This run uses the IHP SG13G2 PDK with a modified .lib file. The gates' delay, capacitance and power values were changed, so the results differ from those of the original IHP SG13G2. The other PDK files (.lef, .gds, wire RC) are unchanged.

`src/rtl/extend_unit_pipe_pkg.sv`:
```
// Shared mode encoding for the extend unit and its buffered wrapper.
`timescale 1ns/1ps
package extend_unit_pipe_pkg;

   localparam int unsigned ext_mode_w = 3;

   typedef enum logic [ext_mode_w-1:0] {
      ext_sext = 3'd0,
      ext_zext = 3'd1,
      ext_lui  = 3'd2,
      ext_bro  = 3'd3,
      ext_lb   = 3'd4,
      ext_lbu  = 3'd5,
      ext_lh   = 3'd6,
      ext_lhu  = 3'd7
   } ext_mode_e;

endpackage

```
`src/rtl/extend_unit_pipe_core.sv`:
```
// Pure combinational extender: raw immediate / load data plus mode -> OUT_W-bit result.
`timescale 1ns/1ps
module extend_core
   import extend_unit_pipe_pkg::*;
#(
   parameter int unsigned IN_W  = 16,
   parameter int unsigned OUT_W = 32
) (
   input  logic [ext_mode_w-1:0] in_mode,
   input  logic [IN_W-1:0]       in_data,
   output logic [OUT_W-1:0]      result
);

   // Narrow inputs cannot carry a halfword, so LH/LHU fall back to byte behaviour.
   localparam int unsigned HW = (IN_W >= 16) ? 16 : 8;

   logic [OUT_W-1:0] sext, zext, bsext, bzext, hsext, hzext;

   assign sext  = OUT_W'($signed(in_data));
   assign zext  = OUT_W'(in_data);
   assign bsext = OUT_W'($signed(in_data[7:0]));
   assign bzext = OUT_W'(in_data[7:0]);
   assign hsext = OUT_W'($signed(in_data[HW-1:0]));
   assign hzext = OUT_W'(in_data[HW-1:0]);

   always_comb begin
      result = '0;
      unique case (ext_mode_e'(in_mode))
         ext_sext: result = sext;
         ext_zext: result = zext;
         ext_lui:  result = zext << (OUT_W - IN_W);
         ext_bro:  result = sext << 2;
         ext_lb:   result = bsext;
         ext_lbu:  result = bzext;
         ext_lh:   result = hsext;
         ext_lhu:  result = hzext;
         default:  result = '0;
      endcase
   end

endmodule

```
`src/rtl/extend_unit_pipe.sv`:
```
// Buffered extender: extends accepted requests and queues {mode, result} in a DEPTH-entry FIFO.
`timescale 1ns/1ps
module extend_unit_pipe
   import extend_unit_pipe_pkg::*;
#(
   parameter int unsigned IN_W  = 16,
   parameter int unsigned OUT_W = 32,
   parameter int unsigned DEPTH = 2
) (
   input  logic                       clk,
   input  logic                       reset,
   input  logic                       flush,
   input  logic                       in_valid,
   output logic                       in_ready,
   input  logic [ext_mode_w-1:0]      in_mode,
   input  logic [IN_W-1:0]            in_data,
   output logic                       out_valid,
   input  logic                       out_ready,
   output logic [OUT_W-1:0]           out_data,
   output logic [ext_mode_w-1:0]      out_mode,
   output logic [$clog2(DEPTH):0]     count
);

   localparam int unsigned PW = $clog2(DEPTH);
   localparam int unsigned CW = PW + 1;
   localparam int unsigned EW = ext_mode_w + OUT_W;

   if (IN_W < 8 || OUT_W < IN_W || DEPTH < 2 || (DEPTH & (DEPTH - 1)) != 0) begin : g_bad_params
      $error("extend_unit_pipe: illegal IN_W/OUT_W/DEPTH combination");
   end

   logic [OUT_W-1:0] ext_result;
   logic [EW-1:0]    mem_q [DEPTH];
   logic [PW-1:0]    wr_ptr_q, rd_ptr_q;
   logic [CW-1:0]    count_q;
   logic             push, pop;

   extend_core #(
      .IN_W  (IN_W),
      .OUT_W (OUT_W)
   ) u_core (
      .in_mode (in_mode),
      .in_data (in_data),
      .result  (ext_result)
   );

   assign in_ready  = !reset && (count_q < CW'(DEPTH));
   assign out_valid = (count_q != '0);
   assign push      = in_valid && in_ready;
   assign pop       = out_valid && out_ready;
   assign count     = count_q;

   // Popped slots are zeroed so an empty queue presents 0 rather than stale data.
   assign out_data  = mem_q[rd_ptr_q][OUT_W-1:0];
   assign out_mode  = mem_q[rd_ptr_q][EW-1:OUT_W];

   always_ff @(posedge clk) begin
      if (reset || flush) begin
         wr_ptr_q <= '0;
         rd_ptr_q <= '0;
         count_q  <= '0;
         for (int i = 0; i < DEPTH; i++) begin
            mem_q[i] <= '0;
         end
      end else begin
         // Write and read slots never coincide: push is blocked when full, pop when empty.
         if (pop) begin
            mem_q[rd_ptr_q] <= '0;
            rd_ptr_q        <= rd_ptr_q + 1'b1;
         end
         if (push) begin
            mem_q[wr_ptr_q] <= {in_mode, ext_result};
            wr_ptr_q        <= wr_ptr_q + 1'b1;
         end
         count_q <= count_q + CW'(push) - CW'(pop);
      end
   end

endmodule

```
`config.mk`:
```
export PLATFORM = ihp-sg13g2
export DESIGN_NAME = extend_unit_pipe
export DESIGN_NICKNAME = d
export VERILOG_FILES = /design/src/rtl/extend_unit_pipe_pkg.sv /design/src/rtl/extend_unit_pipe_core.sv /design/src/rtl/extend_unit_pipe.sv
export SDC_FILE = /design/constraint.sdc
export NUM_CORES = 1
export LEC_CHECK = 0
export BUFFER_PORTS_ARGS = -buffer_cell sg13g2_buf_2
export CORE_AREA = 20 20 160 163
export DETAILED_ROUTE_END_ITERATION = 8
export DIE_AREA = 0 0 180 183
export GPL_TIMING_DRIVEN = 0
export LIB_FILES = /design/modified/sg13g2_stdcell_typ_1p20V_25C.lib
export PLACE_DENSITY = 0.69
export SYNTH_ARGS = -nofsm -noshare
export SYNTH_HDL_FRONTEND = slang
export SYNTH_SLANG_ARGS = --single-unit
```
`constraint.sdc`:
```
create_clock -name clk -period 1.6 [get_ports clk]
set_input_delay 0.24 -clock clk [delete_from_list [all_inputs] [get_ports clk]]
set_output_delay 0.24 -clock clk [all_outputs]
set_load 0.01 [all_outputs]
```
`ihp-sg13g2_excerpts/config.mk`:
```
# Some lines of ihp-sg13g2/config.mk
# The design's config.mk overrides what is set with ?=.
export DONT_USE_CELLS += \
sg13g2_lgcp_1 \
sg13g2_sighold \
sg13g2_slgcp_1 \
sg13g2_dfrbp_2
export MIN_ROUTING_LAYER    ?= Metal2
export MAX_ROUTING_LAYER    ?= Metal5
```
`ihp-sg13g2_excerpts/tech.lef`:
```
# Some lines of ihp-sg13g2/lef/sg13g2_tech.lef
LAYER Metal2
  TYPE ROUTING ;
  DIRECTION VERTICAL ;
  PITCH 0.48 ;
  WIDTH 0.20 ;
END Metal2
LAYER Metal3
  TYPE ROUTING ;
  DIRECTION HORIZONTAL ;
  PITCH 0.42 ;
  WIDTH 0.20 ;
END Metal3
LAYER Metal4
  TYPE ROUTING ;
  DIRECTION VERTICAL ;
  PITCH 0.48 ;
  WIDTH 0.20 ;
END Metal4
LAYER Metal5
  TYPE ROUTING ;
  DIRECTION HORIZONTAL ;
  PITCH 0.42 ;
  WIDTH 0.20 ;
END Metal5
# Some lines of ihp-sg13g2/lef/sg13g2_stdcell.lef
SITE CoreSite
  CLASS CORE ;
  SIZE 0.48 BY 3.78 ;
END CoreSite
```
`ihp-sg13g2_excerpts/setRC.tcl`:
```
# Some lines of ihp-sg13g2/setRC.tcl
# Resistance in kohm and capacitance in pF, per um of wire. Final timing uses extracted values instead.
set_layer_rc -layer Metal2 -resistance 2.53519E-03 -capacitance 1.69121E-04
set_layer_rc -layer Metal3 -resistance 1.54329E-03 -capacitance 1.82832E-04
set_layer_rc -layer Metal4 -resistance 6.31424E-04 -capacitance 1.66454E-04
set_layer_rc -layer Metal5 -resistance 6.84051E-04 -capacitance 8.57431E-05
set_wire_rc -signal -resistance 2.07259E-03 -capacitance 1.73072E-04
set_wire_rc -clock -resistance 2.48603E-03 -capacitance 1.44812E-04
```
`ihp-sg13g2_excerpts/modified/cells.lib`:
```
/* Modified .lib (not the original IHP SG13G2 values) */
/* Excerpt of the modified library that the flow read. It holds, for a selection of cell families,
   the type with the most instances after synthesis of the first run. It also covers part of the
   worst setup path after synthesis of the first run. Some of that path's arcs have their delay
   table, with only the index points near the path's slews and loads. Where several tables fit an
   arc's edges, the slowest sets its delay; tables that set no delay on this path are left out. The
   other tables are samples, cut to their first index points. Other cells, attributes and tables are
   omitted. */
/* /design/modified/sg13g2_stdcell_typ_1p20V_25C.lib (modified) */
library (sg13g2_stdcell_typ_1p20V_25C) {
  delay_model : table_lookup;
  capacitive_load_unit (1,pf);
  leakage_power_unit : "1pW";
  time_unit : "1ns";
  voltage_unit : "1V";
  input_threshold_pct_fall : 50;
  input_threshold_pct_rise : 50;
  nom_voltage : 1.2;
  output_threshold_pct_fall : 50;
  output_threshold_pct_rise : 50;
  slew_lower_threshold_pct_fall : 20;
  slew_lower_threshold_pct_rise : 20;
  slew_upper_threshold_pct_fall : 80;
  slew_upper_threshold_pct_rise : 80;
  power_lut_template (POWER_7x7ds1) {
    variable_1 : input_transition_time;
    variable_2 : total_output_net_capacitance;
  }
  lu_table_template (TIMING_DELAY_7x7ds1) {
    variable_1 : input_net_transition;
    variable_2 : total_output_net_capacitance;
  }
  power_lut_template (passive_POWER_7x1ds1) {
    variable_1 : input_transition_time;
  }
  cell (sg13g2_a21oi_1) {
    area : 9.072;
    cell_leakage_power : 113.332;
    pin (Y) {
      direction : "output";
      function : "!((A1*A2)+B1)";
    }
    pin (A1) {
      direction : "input";
      capacitance : 0.00316462;
    }
    pin (A2) {
      direction : "input";
      capacitance : 0.00320196;
    }
    pin (B1) {
      direction : "input";
      capacitance : 0.0030222;
    }
  }
  cell (sg13g2_a221oi_1) {
    area : 14.5152;
    pin (Y) {
      direction : "output";
      function : "!((A1*A2)+(B1*B2)+C1)";
      timing () {
        related_pin : "C1";
        timing_sense : negative_unate;
        timing_type : combinational;
        when : "(!A1 * !A2 * B1 * !B2)";
        cell_rise (TIMING_DELAY_7x7ds1) {
          index_1 ("0.0186, 0.0966, 0.174");
          index_2 ("0.001, 0.0234");
          values ( \
            "0.0383263, 0.143568", \
            "0.056217, 0.163913", \
            "0.068854, 0.184116" \
          );
        }
      }
    }
    pin (A1) {
      direction : "input";
      capacitance : 0.00311488;
    }
    pin (A2) {
      direction : "input";
      capacitance : 0.00315259;
    }
    pin (B1) {
      direction : "input";
      capacitance : 0.00307076;
    }
    pin (B2) {
      direction : "input";
      capacitance : 0.00317162;
    }
    pin (C1) {
      direction : "input";
      capacitance : 0.0029987;
    }
  }
  cell (sg13g2_and2_1) {
    area : 9.072;
    cell_leakage_power : 167.884;
    pin (X) {
      direction : "output";
      function : "(A*B)";
      timing () {
        related_pin : "A";
        timing_sense : positive_unate;
        timing_type : combinational;
        cell_rise (TIMING_DELAY_7x7ds1) {
          index_1 ("0.0186, 0.0966");
          index_2 ("0.001, 0.0234");
          values ( \
            "0.0397785, 0.0810492", \
            "0.0590923, 0.100947" \
          );
        }
      }
    }
    pin (A) {
      direction : "input";
      capacitance : 0.00322905;
    }
    pin (B) {
      direction : "input";
      capacitance : 0.00322087;
    }
  }
  cell (sg13g2_buf_2) {
    area : 9.072;
    cell_leakage_power : 241.455;
    pin (X) {
      direction : "output";
      function : "A";
    }
    pin (A) {
      direction : "input";
      capacitance : 0.00243591;
    }
  }
  cell (sg13g2_buf_4) {
    area : 14.5152;
    pin (X) {
      direction : "output";
      function : "A";
      timing () {
        related_pin : "A";
        timing_sense : positive_unate;
        timing_type : combinational;
        cell_rise (TIMING_DELAY_7x7ds1) {
          index_1 ("0.0186, 0.0966");
          index_2 ("0.001, 0.0936");
          values ( \
            "0.077949, 0.161119", \
            "0.123818, 0.208289" \
          );
        }
        cell_fall (TIMING_DELAY_7x7ds1) {
          index_1 ("0.0186, 0.0966");
          index_2 ("0.001, 0.0936");
          values ( \
            "0.0686891, 0.139311", \
            "0.10983, 0.181561" \
          );
        }
      }
    }
    pin (A) {
      direction : "input";
      capacitance : 0.003443;
    }
  }
  cell (sg13g2_buf_8) {
    area : 23.5872;
    pin (X) {
      direction : "output";
      function : "A";
      timing () {
        related_pin : "A";
        timing_sense : positive_unate;
        timing_type : combinational;
        cell_rise (TIMING_DELAY_7x7ds1) {
          index_1 ("0.0966, 0.174");
          index_2 ("0.001, 0.1872");
          values ( \
            "0.103046, 0.184465", \
            "0.130104, 0.213682" \
          );
        }
      }
    }
    pin (A) {
      direction : "input";
      capacitance : 0.00796618;
    }
  }
  cell (sg13g2_dfrbpq_1) {
    area : 48.9888;
    cell_leakage_power : 464.57;
    pin (Q) {
      direction : "output";
      function : "IQ";
      timing () {
        related_pin : "CLK";
        timing_sense : non_unate;
        timing_type : rising_edge;
        cell_rise (TIMING_DELAY_7x7ds1) {
          index_1 ("0.0186, 0.0966, 0.174");
          index_2 ("0.001, 0.0234");
          values ( \
            "0.153186, 0.217125", \
            "0.190005, 0.254508", \
            "0.215161, 0.279545" \
          );
        }
      }
    }
    pin (CLK) {
      direction : "input";
      capacitance : 0.00307434;
      internal_power () {
        rise_power (passive_POWER_7x1ds1) {
          index_1 ("0.0186, 0.0966");
          values ( \
            "0.0104945, 0.0101275" \
          );
        }
      }
    }
    pin (D) {
      direction : "input";
      capacitance : 0.00157578;
    }
    pin (RESET_B) {
      direction : "input";
      capacitance : 0.00564619;
    }
    ff (IQ,IQN) {
      clear : "RESET_B'";
      clocked_on : "CLK";
      next_state : "D";
    }
  }
  cell (sg13g2_inv_1) {
    area : 5.4432;
    cell_leakage_power : 68.6735;
    pin (Y) {
      direction : "output";
      function : "!(A)";
      timing () {
        related_pin : "A";
        timing_sense : negative_unate;
        timing_type : combinational;
        cell_rise (TIMING_DELAY_7x7ds1) {
          index_1 ("0.0186, 0.0966, 0.174");
          index_2 ("0.001, 0.0234, 0.039");
          values ( \
            "0.0199478, 0.08235, 0.124293", \
            "0.0386384, 0.123558, 0.167172", \
            "0.0479755, 0.156199, 0.2049" \
          );
        }
      }
    }
    pin (A) {
      direction : "input";
      capacitance : 0.0026954;
    }
  }
  cell (sg13g2_mux2_1) {
    area : 18.144;
    cell_leakage_power : 197.071;
    pin (X) {
      direction : "output";
      function : "(!S*A0)+(S*A1)";
      timing () {
        related_pin : "A0";
        timing_sense : positive_unate;
        timing_type : combinational;
        cell_rise (TIMING_DELAY_7x7ds1) {
          index_1 ("0.0186, 0.0966");
          index_2 ("0.001, 0.0234");
          values ( \
            "0.0886492, 0.167891", \
            "0.128499, 0.208114" \
          );
        }
      }
      internal_power () {
        related_pin : "S";
        rise_power (POWER_7x7ds1) {
          index_1 ("0.0186, 0.0966");
          index_2 ("0.001, 0.0234, 0.039");
          values ( \
            "0.0137967, 0.0143752, 0.014417", \
            "0.0136579, 0.014207, 0.0142958" \
          );
        }
      }
    }
    pin (A0) {
      direction : "input";
      capacitance : 0.00339227;
    }
    pin (A1) {
      direction : "input";
      capacitance : 0.00351922;
    }
    pin (S) {
      direction : "input";
      capacitance : 0.00616138;
    }
  }
  cell (sg13g2_nand2_1) {
    area : 7.2576;
    pin (Y) {
      direction : "output";
      function : "!(A*B)";
      timing () {
        related_pin : "B";
        timing_sense : negative_unate;
        timing_type : combinational;
        cell_fall (TIMING_DELAY_7x7ds1) {
          index_1 ("0.0186, 0.0966");
          index_2 ("0.001, 0.0234");
          values ( \
            "0.0364633, 0.133302", \
            "0.0620822, 0.171662" \
          );
        }
      }
    }
    pin (A) {
      direction : "input";
      capacitance : 0.00357855;
    }
    pin (B) {
      direction : "input";
      capacitance : 0.00369287;
    }
  }
  cell (sg13g2_nand3_1) {
    area : 9.072;
    cell_leakage_power : 84.5693;
    pin (Y) {
      direction : "output";
      function : "!(A*B*C)";
    }
    pin (A) {
      direction : "input";
      capacitance : 0.00357091;
    }
    pin (B) {
      direction : "input";
      capacitance : 0.00373177;
    }
    pin (C) {
      direction : "input";
      capacitance : 0.00369417;
    }
  }
  cell (sg13g2_nor2b_1) {
    area : 9.072;
    cell_leakage_power : 175.848;
    pin (Y) {
      direction : "output";
      function : "!(A+!B_N)";
      timing () {
        related_pin : "A";
        timing_sense : negative_unate;
        timing_type : combinational;
        cell_rise (TIMING_DELAY_7x7ds1) {
          index_1 ("0.0186, 0.0966");
          index_2 ("0.001, 0.0234, 0.039");
          values ( \
            "0.0236657, 0.112619, 0.173032", \
            "0.0390302, 0.136251, 0.196741" \
          );
        }
      }
    }
    pin (A) {
      direction : "input";
      capacitance : 0.00286501;
    }
    pin (B_N) {
      direction : "input";
      capacitance : 0.00222061;
    }
  }
  cell (sg13g2_o21ai_1) {
    area : 9.072;
    cell_leakage_power : 181.095;
    pin (Y) {
      direction : "output";
      function : "!((A1+A2)*B1)";
      timing () {
        related_pin : "B1";
        timing_sense : negative_unate;
        timing_type : combinational;
        when : "(!A1 * A2)";
        cell_rise (TIMING_DELAY_7x7ds1) {
          index_1 ("0.0186, 0.0966, 0.174");
          index_2 ("0.001, 0.0234");
          values ( \
            "0.0222796, 0.0882835", \
            "0.0424932, 0.125168", \
            "0.0531355, 0.155933" \
          );
        }
      }
      internal_power () {
        related_pin : "B1";
        rise_power (POWER_7x7ds1) {
          index_1 ("0.0186, 0.0966");
          index_2 ("0.001, 0.0234, 0.039");
          values ( \
            "0.00239933, 0.00312693, 0.00311613", \
            "0.00218205, 0.00279254, 0.00284775" \
          );
        }
      }
    }
    pin (A1) {
      direction : "input";
      capacitance : 0.00448416;
    }
    pin (A2) {
      direction : "input";
      capacitance : 0.004443;
    }
    pin (B1) {
      direction : "input";
      capacitance : 0.00426881;
    }
  }
  cell (sg13g2_or2_1) {
    area : 9.072;
    cell_leakage_power : 171.194;
    pin (X) {
      direction : "output";
      function : "(A+B)";
      timing () {
        related_pin : "B";
        timing_sense : positive_unate;
        timing_type : combinational;
        cell_fall (TIMING_DELAY_7x7ds1) {
          index_1 ("0.0186, 0.0966, 0.174");
          index_2 ("0.001, 0.0234");
          values ( \
            "0.0610716, 0.107064", \
            "0.0837637, 0.130371", \
            "0.0998579, 0.147541" \
          );
        }
      }
    }
    pin (A) {
      direction : "input";
      capacitance : 0.0033575;
    }
    pin (B) {
      direction : "input";
      capacitance : 0.00312408;
    }
  }
  cell (sg13g2_tiehi) {
    area : 7.2576;
    cell_leakage_power : 60.9694;
    pin (L_HI) {
      direction : "output";
      function : "1";
    }
  }
  cell (sg13g2_xnor2_1) {
    area : 14.5152;
    cell_leakage_power : 249.302;
    pin (Y) {
      direction : "output";
      function : "!(A^B)";
      timing () {
        related_pin : "A";
        timing_sense : non_unate;
        timing_type : combinational;
        cell_rise (TIMING_DELAY_7x7ds1) {
          index_1 ("0.0186, 0.0966, 0.174");
          index_2 ("0.001, 0.0234, 0.039");
          values ( \
            "0.0440608, 0.150996, 0.223841", \
            "0.0663696, 0.177052, 0.250192", \
            "0.0802282, 0.199557, 0.273329" \
          );
        }
      }
    }
    pin (A) {
      direction : "input";
      capacitance : 0.00708346;
    }
    pin (B) {
      direction : "input";
      capacitance : 0.00641127;
    }
  }
}
```
Results with the modified .lib:
### The excerpt's cells in the synthesized netlist of the first run

Instances and area:

| cell | count | area (um^2) |
|---|---|---|
| o21ai_1 | 89 | 807.4 |
| dfrbpq_1 | 75 | 3674.2 |
| nand3_1 | 53 | 480.8 |
| nand2_1 | 38 | 275.8 |
| mux2_1 | 37 | 671.3 |
| buf_2 | 17 | 154.2 |
| and2_1 | 15 | 136.1 |
| buf_8 | 12 | 283.0 |
| buf_4 | 12 | 174.2 |
| nor2b_1 | 11 | 99.8 |
| a21oi_1 | 9 | 81.6 |
| or2_1 | 3 | 27.2 |
| inv_1 | 3 | 16.3 |
| a221oi_1 | 1 | 14.5 |
| xnor2_1 | 1 | 14.5 |
| tiehi | 1 | 7.3 |
| types not in the excerpt (14) | 68 | 716.5 |
| all cells | 445 | 7634.8 |

### Cell delays on the worst setup path before layout of the first run

No wires, ideal clock.

| start of the path | value |
|---|---|
| path type | input to register |
| arrival at the input port | 0.2400 ns |

Arc by arc:

| cell | arc | transitions | slew at the input (ns) | output load (pF) | arc delay (ns) |
|---|---|---|---|---|---|
| buf_4 | A->X | fall->fall | 0.0000 | 0.0203 | 0.0736 |
| or2_1 | B->X | fall->fall | 0.0329 | 0.0033 | 0.0700 |
| buf_4 | A->X | fall->fall | 0.0206 | 0.0233 | 0.0868 |
| a221oi_1 | C1->Y | fall->rise | 0.0360 | 0.0081 | 0.0758 |
| buf_8 | A->X | rise->rise | 0.1071 | 0.0345 | 0.1214 |
| buf_4 | A->X | rise->rise | 0.0378 | 0.0384 | 0.1229 |
| nand2_1 | B->Y | rise->fall | 0.0607 | 0.0042 | 0.0649 |
| o21ai_1 | B1->Y | fall->rise | 0.0418 | 0.0016 | 0.0301 |

| end of the path | value |
|---|---|
| arrival | 0.8854 ns |
| required time | 1.4766 ns |
| setup slack | 0.5911 ns |

Results with the modified .lib:
==> flow_summary.json, run 1 <==
{
  "status": "finished with violations",
  "violations": "max-fanout violations",
  "initial_core_util_pct": 39.08,
  "cts_tree": "done",
  "syn_inst": 445,
  "rsz0062_at_grt": "false",
  "rows": 37,
  "insertion_delay_ps": 330,
  "synth_ff_type": "dfrbpq_1",
  "drv_fanout": 1,
  "grt_pass1_wl_mm": 27.01,
  "maxCapViolations": 0,
  "cts_root_buf": "buf_8",
  "finalClockSkew_ps": 8.859,
  "clkSinkCount": 75,
  "r2r-start": "count[1]$_SDFF_PP0_",
  "hpwl_mm": 13.73,
  "grt_pass1_vias": 3837,
  "cp_top_family": "buffers and inverters",
  "r2r_end": "mem_q[1][22]$_SDFFCE_PN0P_",
  "clockBufferDepth": 2,
  "grt-ovfl-total": 0,
  "cts_hold_buf": 0,
  "drcViolationCount": 0,
  "fp.dieH_um": 183,
  "slew_violations": 0,
  "yosysUniqueCellTypes": 30,
  "p_comb_share_pct": 7.7,
  "detail-route-antenna-nets": 0,
  "fin_total_pwr_mw": 5.846,
  "final_period_minus_worst_setup_slack_ps": 1506,
  "firstDrtPassIters": 4,
  "tns_ps": 0,
  "slew_headroom_pct": 88.22,
  "crit_type": "flip-flop to output port",
  "gp_congestion": 0.5114,
  "start_kind": "flip-flop",
  "drt_iter0_drc": 238,
  "path_clk_slew_ps": 30,
  "max_freq_mhz": 663.8,
  "vdd_ir_drop_max_v": 0.01985,
  "taps": 0,
  "grtUsageTotal_pct": 7.357,
  "die_w_um": 180,
  "regToRegSetupSlack_ps": 110,
  "ys_seq_area_share_pct": 48.12,
  "finalWirelength_mm": 17.29,
  "slowest_stage": "mux2_1",
  "switching_power_mw": 0.8848,
  "cpPeakStageDelay_ps": 220,
  "tightest_slew_ps": 295.3,
  "hold_viol": 0,
  "viasPerCell": 5.834,
  "fp.coreArea_sq_mm": 0.01954,
  "final_layout_size_suffix_gt1_share_pct": 22.19,
  "p_leak_nw": 717.3,
  "syn_to_final_growth_pct": 28.16,
  "synth_top_area_share_pct": 48.12,
  "yosysWarnings": 1,
  "vias": 3681,
  "worst_slack_ps": 93.50,
  "diodes": 0,
  "htreeDepth": 4,
  "syn_area_sq_mm": 0.007635,
  "min_period_over_period_pct": 94.16,
  "avgSynthCellArea_sq_um": 17.16,
  "setup_viol": 0,
  "fill_cells": 1151,
  "sw_frac_of_total_pct": 15.14,
  "required_ps": 1360,
  "synthTopCellsByCount": "89 x o21ai_1, 75 x dfrbpq_1, 53 x nand3_1",
  "cts_made_buffers": 17,
  "synth_top_area_cell": "dfrbpq_1",
  "nets": 652,
  "internal_power_mw": 4.960,
  "cp_cell_sequence": "buf_4 > buf_2 > buf_4 > mux2_1 > buf_2",
  "wl_per_cell_um": 27.39,
  "port_buffers": 57,
  "die_area_sq_mm": 0.03294,
  "yosysMostFrequentCell": "o21ai_1",
  "reg2regPathDepth": 9,
  "powerDensity_mw_per_mm2": 597.4,
  "arrival_ps": 1270,
  "hold_class": "input pin to flip-flop",
  "endpoint": "out_data[31]",
  "ios": 63,
  "cp_num_buf_inv": 4,
  "crit_path_max_fanout": 8,
  "p_clk_share_pct": 50.1,
  "critPathCaptureType": "output port",
  "ys_seq_elements": 75,
  "pre_cts_ws_ps": 20.54,
  "seq_power_share_pct": 42.2,
  "antenna_found_initial": 0,
  "grt_max_degree": 17,
  "crit_cells": 5,
  "synthTopCellsByArea": "dfrbpq_1 48%, o21ai_1 11%, mux2_1 8.8%, nand3_1 6.3%, buf_8 3.7%"
}
[routing by layer]
metal | GRT usage (%) | vias up | routed length, um
Metal3 | 10.85 | 82 | 7347
Metal2 | 19.61 | 1693 | 9372
Metal5 | 0 | - | 18
Metal4 | 0.1106 | 3 | 547
Metal1 | - | 1903 | -
[kinds of logic after synthesis]
kind of cell           share of synthesized area, %
buffers and inverters                         8.793
AO/OA/AOI/OAI                                 12.90
XOR/XNOR                                     0.1901
flip-flops                                    48.12
AND/OR/NAND/NOR                               21.10
multiplexers                                  8.793
other                                       0.09506
[worst reg2reg max path: cells and delay by family, from the launching register on]
kind                   cells  stage delay (ps)
AND/OR/NAND/NOR            2              290
buffers and inverters      5              770
AO/OA/AOI/OAI              2              120
flip-flops                 1              180
[cell type report]
class | instances | area, sq um | area share [%]
Tie cell | 75 | 544.3 | 5.563
Sequential cell | 75 | 3674 | 37.55
Buffer | 46 | 658.6 | 6.731
Timing Repair Buffer | 90 | 780.2 | 7.973
Inverter | 4 | 23.59 | 0.2411
Clock buffer | 22 | 821.9 | 8.400
Multi-Input combinational cell | 319 | 3282 | 33.54
[worst min path at each step]
stage                                     start                    end  slack (ps)  depth (start not counted)
after CTS                              in_valid    count[1]$_SDFF_PP0_          90                          3
final                                  in_valid    count[1]$_SDFF_PP0_         100                          3
after global placement    rd_ptr_q$_SDFFE_PP0P_  rd_ptr_q$_SDFFE_PP0P_         270                          2
after global routing                   in_valid    count[1]$_SDFF_PP0_         100                          3
after detailed placement  rd_ptr_q$_SDFFE_PP0P_  rd_ptr_q$_SDFFE_PP0P_         270                          2
after floorplan           rd_ptr_q$_SDFFE_PP0P_              flip-flop         250                          2
[per-stage QoR]
stage	cell area (sq um)	util (%)	cells	hold slack [ps]
2_1_floorplan	8172	-	519	250.2
3_3_place_gp	8689	44.48	576	265.2
3_5_place_dp	8929	45.70	609	270.1
4_1_cts	9778	50.05	631	86.12
5_1_grt	9785	50.09	631	97.27
6_report	9785	50.09	631	104.4
[state kept, by name (all words and copies together) (netlist names), named ones only]
name,cells
wr_ptr_q,1
count,2
rd_ptr_q,1
mem_q,70
[timing repair]
| action | in CTS | in global routing |
|---|---|---|
| pin swaps | 0 | 0 |
| setup buffers | 0 | 0 |
| resized for setup | 7 | 2 |
| setup endpoints to repair | 24 | 25 |
[power by group through the flow]
stage	Clock, mW	Sequential, mW	Combinational, mW
2_1_floorplan	0	2.49	0.307
3_3_place_gp	0	2.49	0.422
3_5_place_dp	0	2.49	0.446
4_1_cts	2.96	2.47	0.449
5_1_grt	3.05	2.47	0.489
6_report	2.93	2.47	0.451
[cell usage in the layout, fill, tap and decap left out, types with 20 or more instances in the layout]
cell type / count
nand2_1: 38
nand3_1: 53
buf_1: 34
buf_2: 73
mux2_1: 37
dfrbpq_1: 75
tiehi: 75
nand2b_1: 20
o21ai_1: 89
buf_4: 22
No activity file was read; power rests on OpenSTA's default activity.
==> inputs of run 2 (changes only) <==
==> constraint.sdc (replaced) <==
create_clock -name clk -period 1.5 [get_ports clk]
set_input_delay 0.225 -clock clk [delete_from_list [all_inputs] [get_ports clk]]
set_output_delay 0.225 -clock clk [all_outputs]
set_load 0.01 [all_outputs]
Results with the modified .lib:
==> run 2 against run 1 <==
  * The run still ends with max-fanout violations unresolved
  * Global-route usage hardly changed
  * Setup slack better by 16 ps
  * Clock power is 6.8% higher
  * Routed wire length is 0.57% higher
  * Final cell count stayed put
  * Die area stayed put
  * Non-clock buffer count stayed put
==> flow_summary.json, run 2 (synthesis gave the netlist of run 1 again) <==
{
  "htreeDepth": 4,
  "metal2Wirelength_mm": 9.461,
  "hold_viol": 0,
  "crit_type": "flip-flop to flip-flop",
  "drt_iter0_drc": 240,
  "fp.coreArea_sq_mm": 0.01954,
  "critPathCaptureType": "flip-flop",
  "wl_per_cell_um": 27.55,
  "worst_slack_ps": 109.0,
  "largest_reg_flops": 70,
  "place_area_sq_mm": 0.008929,
  "cts_tree": "done",
  "grtUsageTotal_pct": 7.372,
  "clkSinkCount": 75,
  "grt-busiest-layer": "Metal2",
  "finalClockSkew_ps": 8.447,
  "clockBufferDepth": 2,
  "cp_num_buf_inv": 5,
  "setup_viol": 0,
  "final_layout_size_suffix_gt1_share_pct": 22.50,
  "viasPerCell": 5.872,
  "drv_fanout": 1,
  "wl_metal4_um": 571,
  "pre_cts_ws_ps": -64.46,
  "grt_pass1_wl_mm": 27.06,
  "grt_util_metal2_pct": 19.67,
  "rows": 37,
  "most-common-layout-cells": "89 x o21ai_1, 75 x dfrbpq_1, 75 x tiehi, 73 x buf_2, 53 x nand3_1",
  "syn_to_final_growth_pct": 28.83,
  "use_metal3_pct": 10.86,
  "drcViolationCount": 0,
  "hold_ws_ps": 88.46,
  "fin_total_pwr_mw": 6.243,
  "ios": 63,
  "path_clk_slew_ps": 30,
  "grt-ovfl-total": 0,
  "vdd_ir_drop_max_v": 0.02127,
  "final_period_minus_worst_setup_slack_ps": 1391,
  "fp.dieH_um": 183,
  "taps": 0,
  "nets": 652,
  "gp_congestion": 0.5114,
  "p_leak_nw": 717.2,
  "hpwl_mm": 13.73,
  "rsz0062_at_grt": "false",
  "required_ps": 1690,
  "slowest_stage": "buf_1",
  "cp_top_family": "buffers and inverters",
  "antenna_found_initial": 0,
  "mostFrequentLayoutCell": "o21ai_1",
  "die_w_um": 180,
  "cts_setup_buffers": 0,
  "cts_hold_buf": 0,
  "cts_made_buffers": 17,
  "fin_area_sq_mm": 0.009836,
  "min_period_over_period_pct": 92.73,
  "start_kind": "flip-flop",
  "die_area_sq_mm": 0.03294,
  "use_metal4_pct": 0.1106,
  "max_freq_mhz": 718.9,
  "slew_headroom_pct": 88.28,
  "port_buffers": 57,
  "hold_class": "input pin to flip-flop",
  "cts_root_buf": "buf_8",
  "cpPeakStageDelay_ps": 190,
  "arrival_ps": 1580,
  "grt_pass1_vias": 3850,
  "cpMostUsedCell": "buf_4",
  "insertion_delay_ps": 330,
  "powerDensity_mw_per_mm2": 634.7,
  "vias": 3705,
  "diodes": 0,
  "metal3_length_mm": 7.351,
  "slew_violations": 0,
  "violations": "max-fanout violations",
  "finalWirelength_mm": 17.38,
  "firstDrtPassIters": 4,
  "status": "finished with violations",
  "initial_core_util_pct": 39.08,
  "crit_path_max_fanout": 8,
  "cp_cell_sequence": "buf_4 > or2_1 > a21oi_2 > buf_8 > buf_1 > buf_4 > buf_2 > nand3_1 > o21ai_1",
  "detail-route-antenna-nets": 0,
  "tightest_slew_ps": 293.8,
  "regMostFlops": "mem_q",
  "maxCapViolations": 0,
  "grt_max_degree": 17
}
[run 2: power breakdown]
group          switching (mW)  internal (mW)
Clock                   0.689           2.44
Sequential             0.0140           2.62
Combinational           0.244          0.241
[run 2: repair_timing]
item	4_1_cts	5_1_grt
hold endpoints to repair	0	0
resized for setup	12	5
endpoints found under the setup margin	25	26
[run 2: worst paths after layout]
| path | from | endpoint | slack [ps] | depth (start not counted) |
|---|---|---|---|---|
| min | in_valid | count[1]$_SDFF_PP0_ | 90 | 3 |
| max reg2reg | count[1]$_SDFF_PP0_ | mem_q[1][22]$_SDFFCE_PN0P_ | 110 | 9 |
| max | count[1]$_SDFF_PP0_ | mem_q[1][22]$_SDFFCE_PN0P_ | 110 | 9 |
| min reg2reg | rd_ptr_q$_SDFFE_PP0P_ | rd_ptr_q$_SDFFE_PP0P_ | 280 | 2 |
[run 2: layout make-up]
cell class / instances / area [sq um]
clock buffers: 22 / 821.9
inverters: 4 / 23.59
flip-flops and latches: 75 / 3674
fillers: 1145 / 9700
plain buffers: 46 / 678.6
tie cells: 75 / 544.3
repair buffers: 90 / 811.0
multi-input cells: 319 / 3282
[run 2: per-stage QoR]
stage                     std cells  setup TNS (ps)  utilization (%)
after global placement          576               0            44.48
after global routing            631               0            50.35
final                           631               0            50.35
after detailed placement        609           -1005            45.70
after floorplan                 519               0                -
after CTS                       631               0            50.23
[run 2: routing by layer]
metal	share of wire (%)	vias to the layer above
Metal3	42	92
Metal5	0	-
Metal1	-	1903
Metal4	3.3	0
Metal2	54	1710
[run 2: worst register-to-register path, stage delays in order (launching register included)]
cell and delay [ps]:
dfrbpq_1 180, buf_4 100, or2_1 110, a21oi_2 50, buf_8 80, buf_1 190, buf_4 180, buf_2 160
nand3_1 140, o21ai_1 70
==> inputs of run 3 (changes only) <==
--- a/config.mk
+++ b/config.mk
@@ -6,12 +6,13 @@
 export NUM_CORES = 1
 export LEC_CHECK = 0
 export BUFFER_PORTS_ARGS = -buffer_cell sg13g2_buf_2
-export CORE_AREA = 20 20 160 163
+export CORE_AREA = 20 20 162 165
 export DETAILED_ROUTE_END_ITERATION = 8
-export DIE_AREA = 0 0 180 183
+export DIE_AREA = 0 0 182 185
 export GPL_TIMING_DRIVEN = 0
 export LIB_FILES = /design/modified/sg13g2_stdcell_typ_1p20V_25C.lib
 export PLACE_DENSITY = 0.69
 export SYNTH_ARGS = -nofsm -noshare
 export SYNTH_HDL_FRONTEND = slang
+export SYNTH_HIERARCHICAL = 1
 export SYNTH_SLANG_ARGS = --single-unit
Results with the modified .lib:
==> run 3 against run 2 <==
  * The run still ends with max-fanout violations unresolved
  * Worst hold slack better by 22 ps
  * Flip-flop and latch count unchanged
  * Sequential share of layout area down 1.2 points
  * Sequential power about the same
  * Critical path depth down 4
  * First-iteration DRC count down 36%
  * Critical path type is now flip-flop to output port
  * Largest cell class unchanged
  * Largest power group unchanged
==> flow_summary.json, run 3 <==
{
  "arrival_ps": 1200,
  "p_leak_nw": 720.1,
  "hpwl_mm": 13.86,
  "synth_top_area_cell": "dfrbpq_1",
  "die_w_um": 182,
  "rows": 37,
  "syn_area_sq_mm": 0.007920,
  "final_util_pct": 51.28,
  "most-common-layout-cells": "75 x dfrbpq_1, 75 x tiehi, 70 x buf_2, 70 x nand3_1, 45 x o21ai_1",
  "start_kind": "flip-flop",
  "reg2regPathDepth": 8,
  "avgSynthCellArea_sq_um": 17.80,
  "yosysUniqueCellTypes": 26,
  "drv_fanout": 1,
  "violations": "max-fanout violations",
  "drcViolationCount": 0,
  "synth_ff_type": "dfrbpq_1",
  "rsz0062_at_grt": "true",
  "port_buffers": 61,
  "wl_per_cell_um": 27.22,
  "use_metal4_pct": 0.1085,
  "grt_pass1_vias": 3913,
  "grt-busiest-layer": "Metal2",
  "path_clk_slew_ps": 30,
  "insertion_delay_ps": 320,
  "ios": 63,
  "ys_seq_elements": 75,
  "taps": 0,
  "final_layout_size_suffix_gt1_share_pct": 19.44,
  "largest_reg_flops": 70,
  "fp.dieH_um": 185,
  "antenna_found_initial": 0,
  "finalClockSkew_ps": 4.196,
  "initial_core_util_pct": 39.99,
  "hold_class": "input pin to flip-flop",
  "grt_max_degree": 17,
  "regMostFlops": "mem_q",
  "syn_inst": 445,
  "grt_util_metal2_pct": 18.22,
  "gp_congestion": 0.5068,
  "synthTopCellsByArea": "dfrbpq_1 46%, mux2_1 8.5%, nand3_1 8.0%, a21o_1 5.8%, o21ai_1 5.2%",
  "hold_viol": 0,
  "syn_to_final_growth_pct": 28.22,
  "grt-ovfl-total": 0,
  "required_ps": 1270,
  "ys_seq_area_share_pct": 46.39,
  "cts_tree": "done",
  "maxCapViolations": 0,
  "final_period_minus_worst_setup_slack_ps": 1427,
  "grt_pass1_wl_mm": 26.55,
  "grtUsageTotal_pct": 7.098,
  "cts_root_buf": "buf_8",
  "nets": 659,
  "use_metal3_pct": 10.99,
  "crit_path_max_fanout": 8,
  "status": "finished with violations",
  "htreeDepth": 4,
  "max_freq_mhz": 701.0,
  "die_area_sq_mm": 0.03367,
  "yosysMostFrequentCell": "dfrbpq_1",
  "powerDensity_mw_per_mm2": 616.6,
  "synth_top_area_share_pct": 46.39,
  "diodes": 0,
  "min_period_over_period_pct": 95.11,
  "fin_total_pwr_mw": 6.262,
  "cts_made_buffers": 17,
  "synthTopCellsByCount": "75 x dfrbpq_1, 70 x nand3_1, 45 x o21ai_1",
  "drt_iter0_drc": 154,
  "clockBufferDepth": 2,
  "detail-route-antenna-nets": 0,
  "firstDrtPassIters": 4,
  "setup_viol": 0,
  "crit_type": "flip-flop to output port",
  "min_path_cells": 3,
  "yosysWarnings": 4,
  "vias": 3662,
  "viasPerCell": 5.740,
  "fp.coreArea_sq_mm": 0.01980,
  "tightest_slew_ps": 340.8,
  "finalWirelength_mm": 17.37,
  "slew_headroom_pct": 86.41,
  "slew_violations": 0,
  "clkSinkCount": 75,
  "cts_hold_buf": 0,
  "vdd_ir_drop_max_v": 0.03410,
  "critPathCaptureType": "output port"
}
## run 3: cell count changes after synthesis, moves of 5 or more
cell,delta
and2_1,+25
nand2b_1,+19
nand3_1,+17
a221oi_1,+7
o21ai_1,-44
a21o_1,+35
inv_1,+6
and3_2,-11
buf_4,-10
nand2_1,-38
and3_1,-8
buf_2,-7
nand3b_1,-5
## run 3: path summary, 6_finish.rpt
check                        startpoint  slack, ps                    endpoint
min reg2reg  mem_q[0][23]$_SDFFCE_PN0P_        270  mem_q[0][23]$_SDFFCE_PN0P_
max reg2reg         count[1]$_SDFF_PP0_        120   mem_q[1][9]$_SDFFCE_PN0P_
min                            in_valid        110         count[1]$_SDFF_PP0_
max                           flip-flop         70                out_data[31]
## run 3: cell type report
| class | count | area [sq um] |
|---|---|---|
| flip-flops and latches | 75 | 3674 |
| fillers | 1135 | 9649 |
| tie cells | 75 | 544.3 |
| repair buffers | 97 | 865.5 |
| multi-input cells | 320 | 3453 |
| plain buffers | 40 | 747.5 |
| clock buffers | 22 | 821.9 |
| inverters | 9 | 48.99 |
## run 3: metrics by stage
stage	std cells	setup TNS (ps)	instance area (sq um)	setup WS (ps)	hold WS [ps]
finish	638	0	10160	73.39	110.6
global route	638	-34.26	10160	-8.946	97.23
CTS	638	0	10160	41.53	94.65
detailed placement	616	-7647	9272	-315.9	259.9
global placement	580	0	9010	207.6	256.3
floorplan	519	0	8457	468.9	251.6
## run 3: report_power, final
group / switching, mW / internal (mW)
registers: 0.0142 / 2.62
clock network: 0.679 / 2.44
logic: 0.247 / 0.269
total: 0.941 / 5.32
## run 3: cell families (layout without fill, tap and decap cells)
group	after synthesis	after routing	synth area share, %
XOR/XNOR	1	1	0.1833
AND/OR/NAND/NOR	172	172	19.93
multiplexers	37	37	8.477
flip-flops	75	75	46.39
buffers and inverters	49	168	9.920
AO/OA/AOI/OAI	110	110	15.00
other	1	75	0.09164
## run 3: what timing repair did
| action | 4_1_cts | 5_1_grt |
|---|---|---|
| resized for setup | 12 | 0 |
| endpoints found under the setup margin | 28 | 8 |
| setup buffers | 0 | 0 |
| pin swaps | 0 | 0 |
## run 3: worst max-delay path, cell delays in order, from the launching register on
cell      delay (ps)
dfrbpq_1         170
buf_4            140
buf_2            140
buf_8            120
mux2_1           200
buf_2            110
## run 3: layer usage
layer	routed length, um	part of all wire [%]
Metal2	9588	55
Metal3	7449	43
Metal4	328	1.9
Metal5	0	0
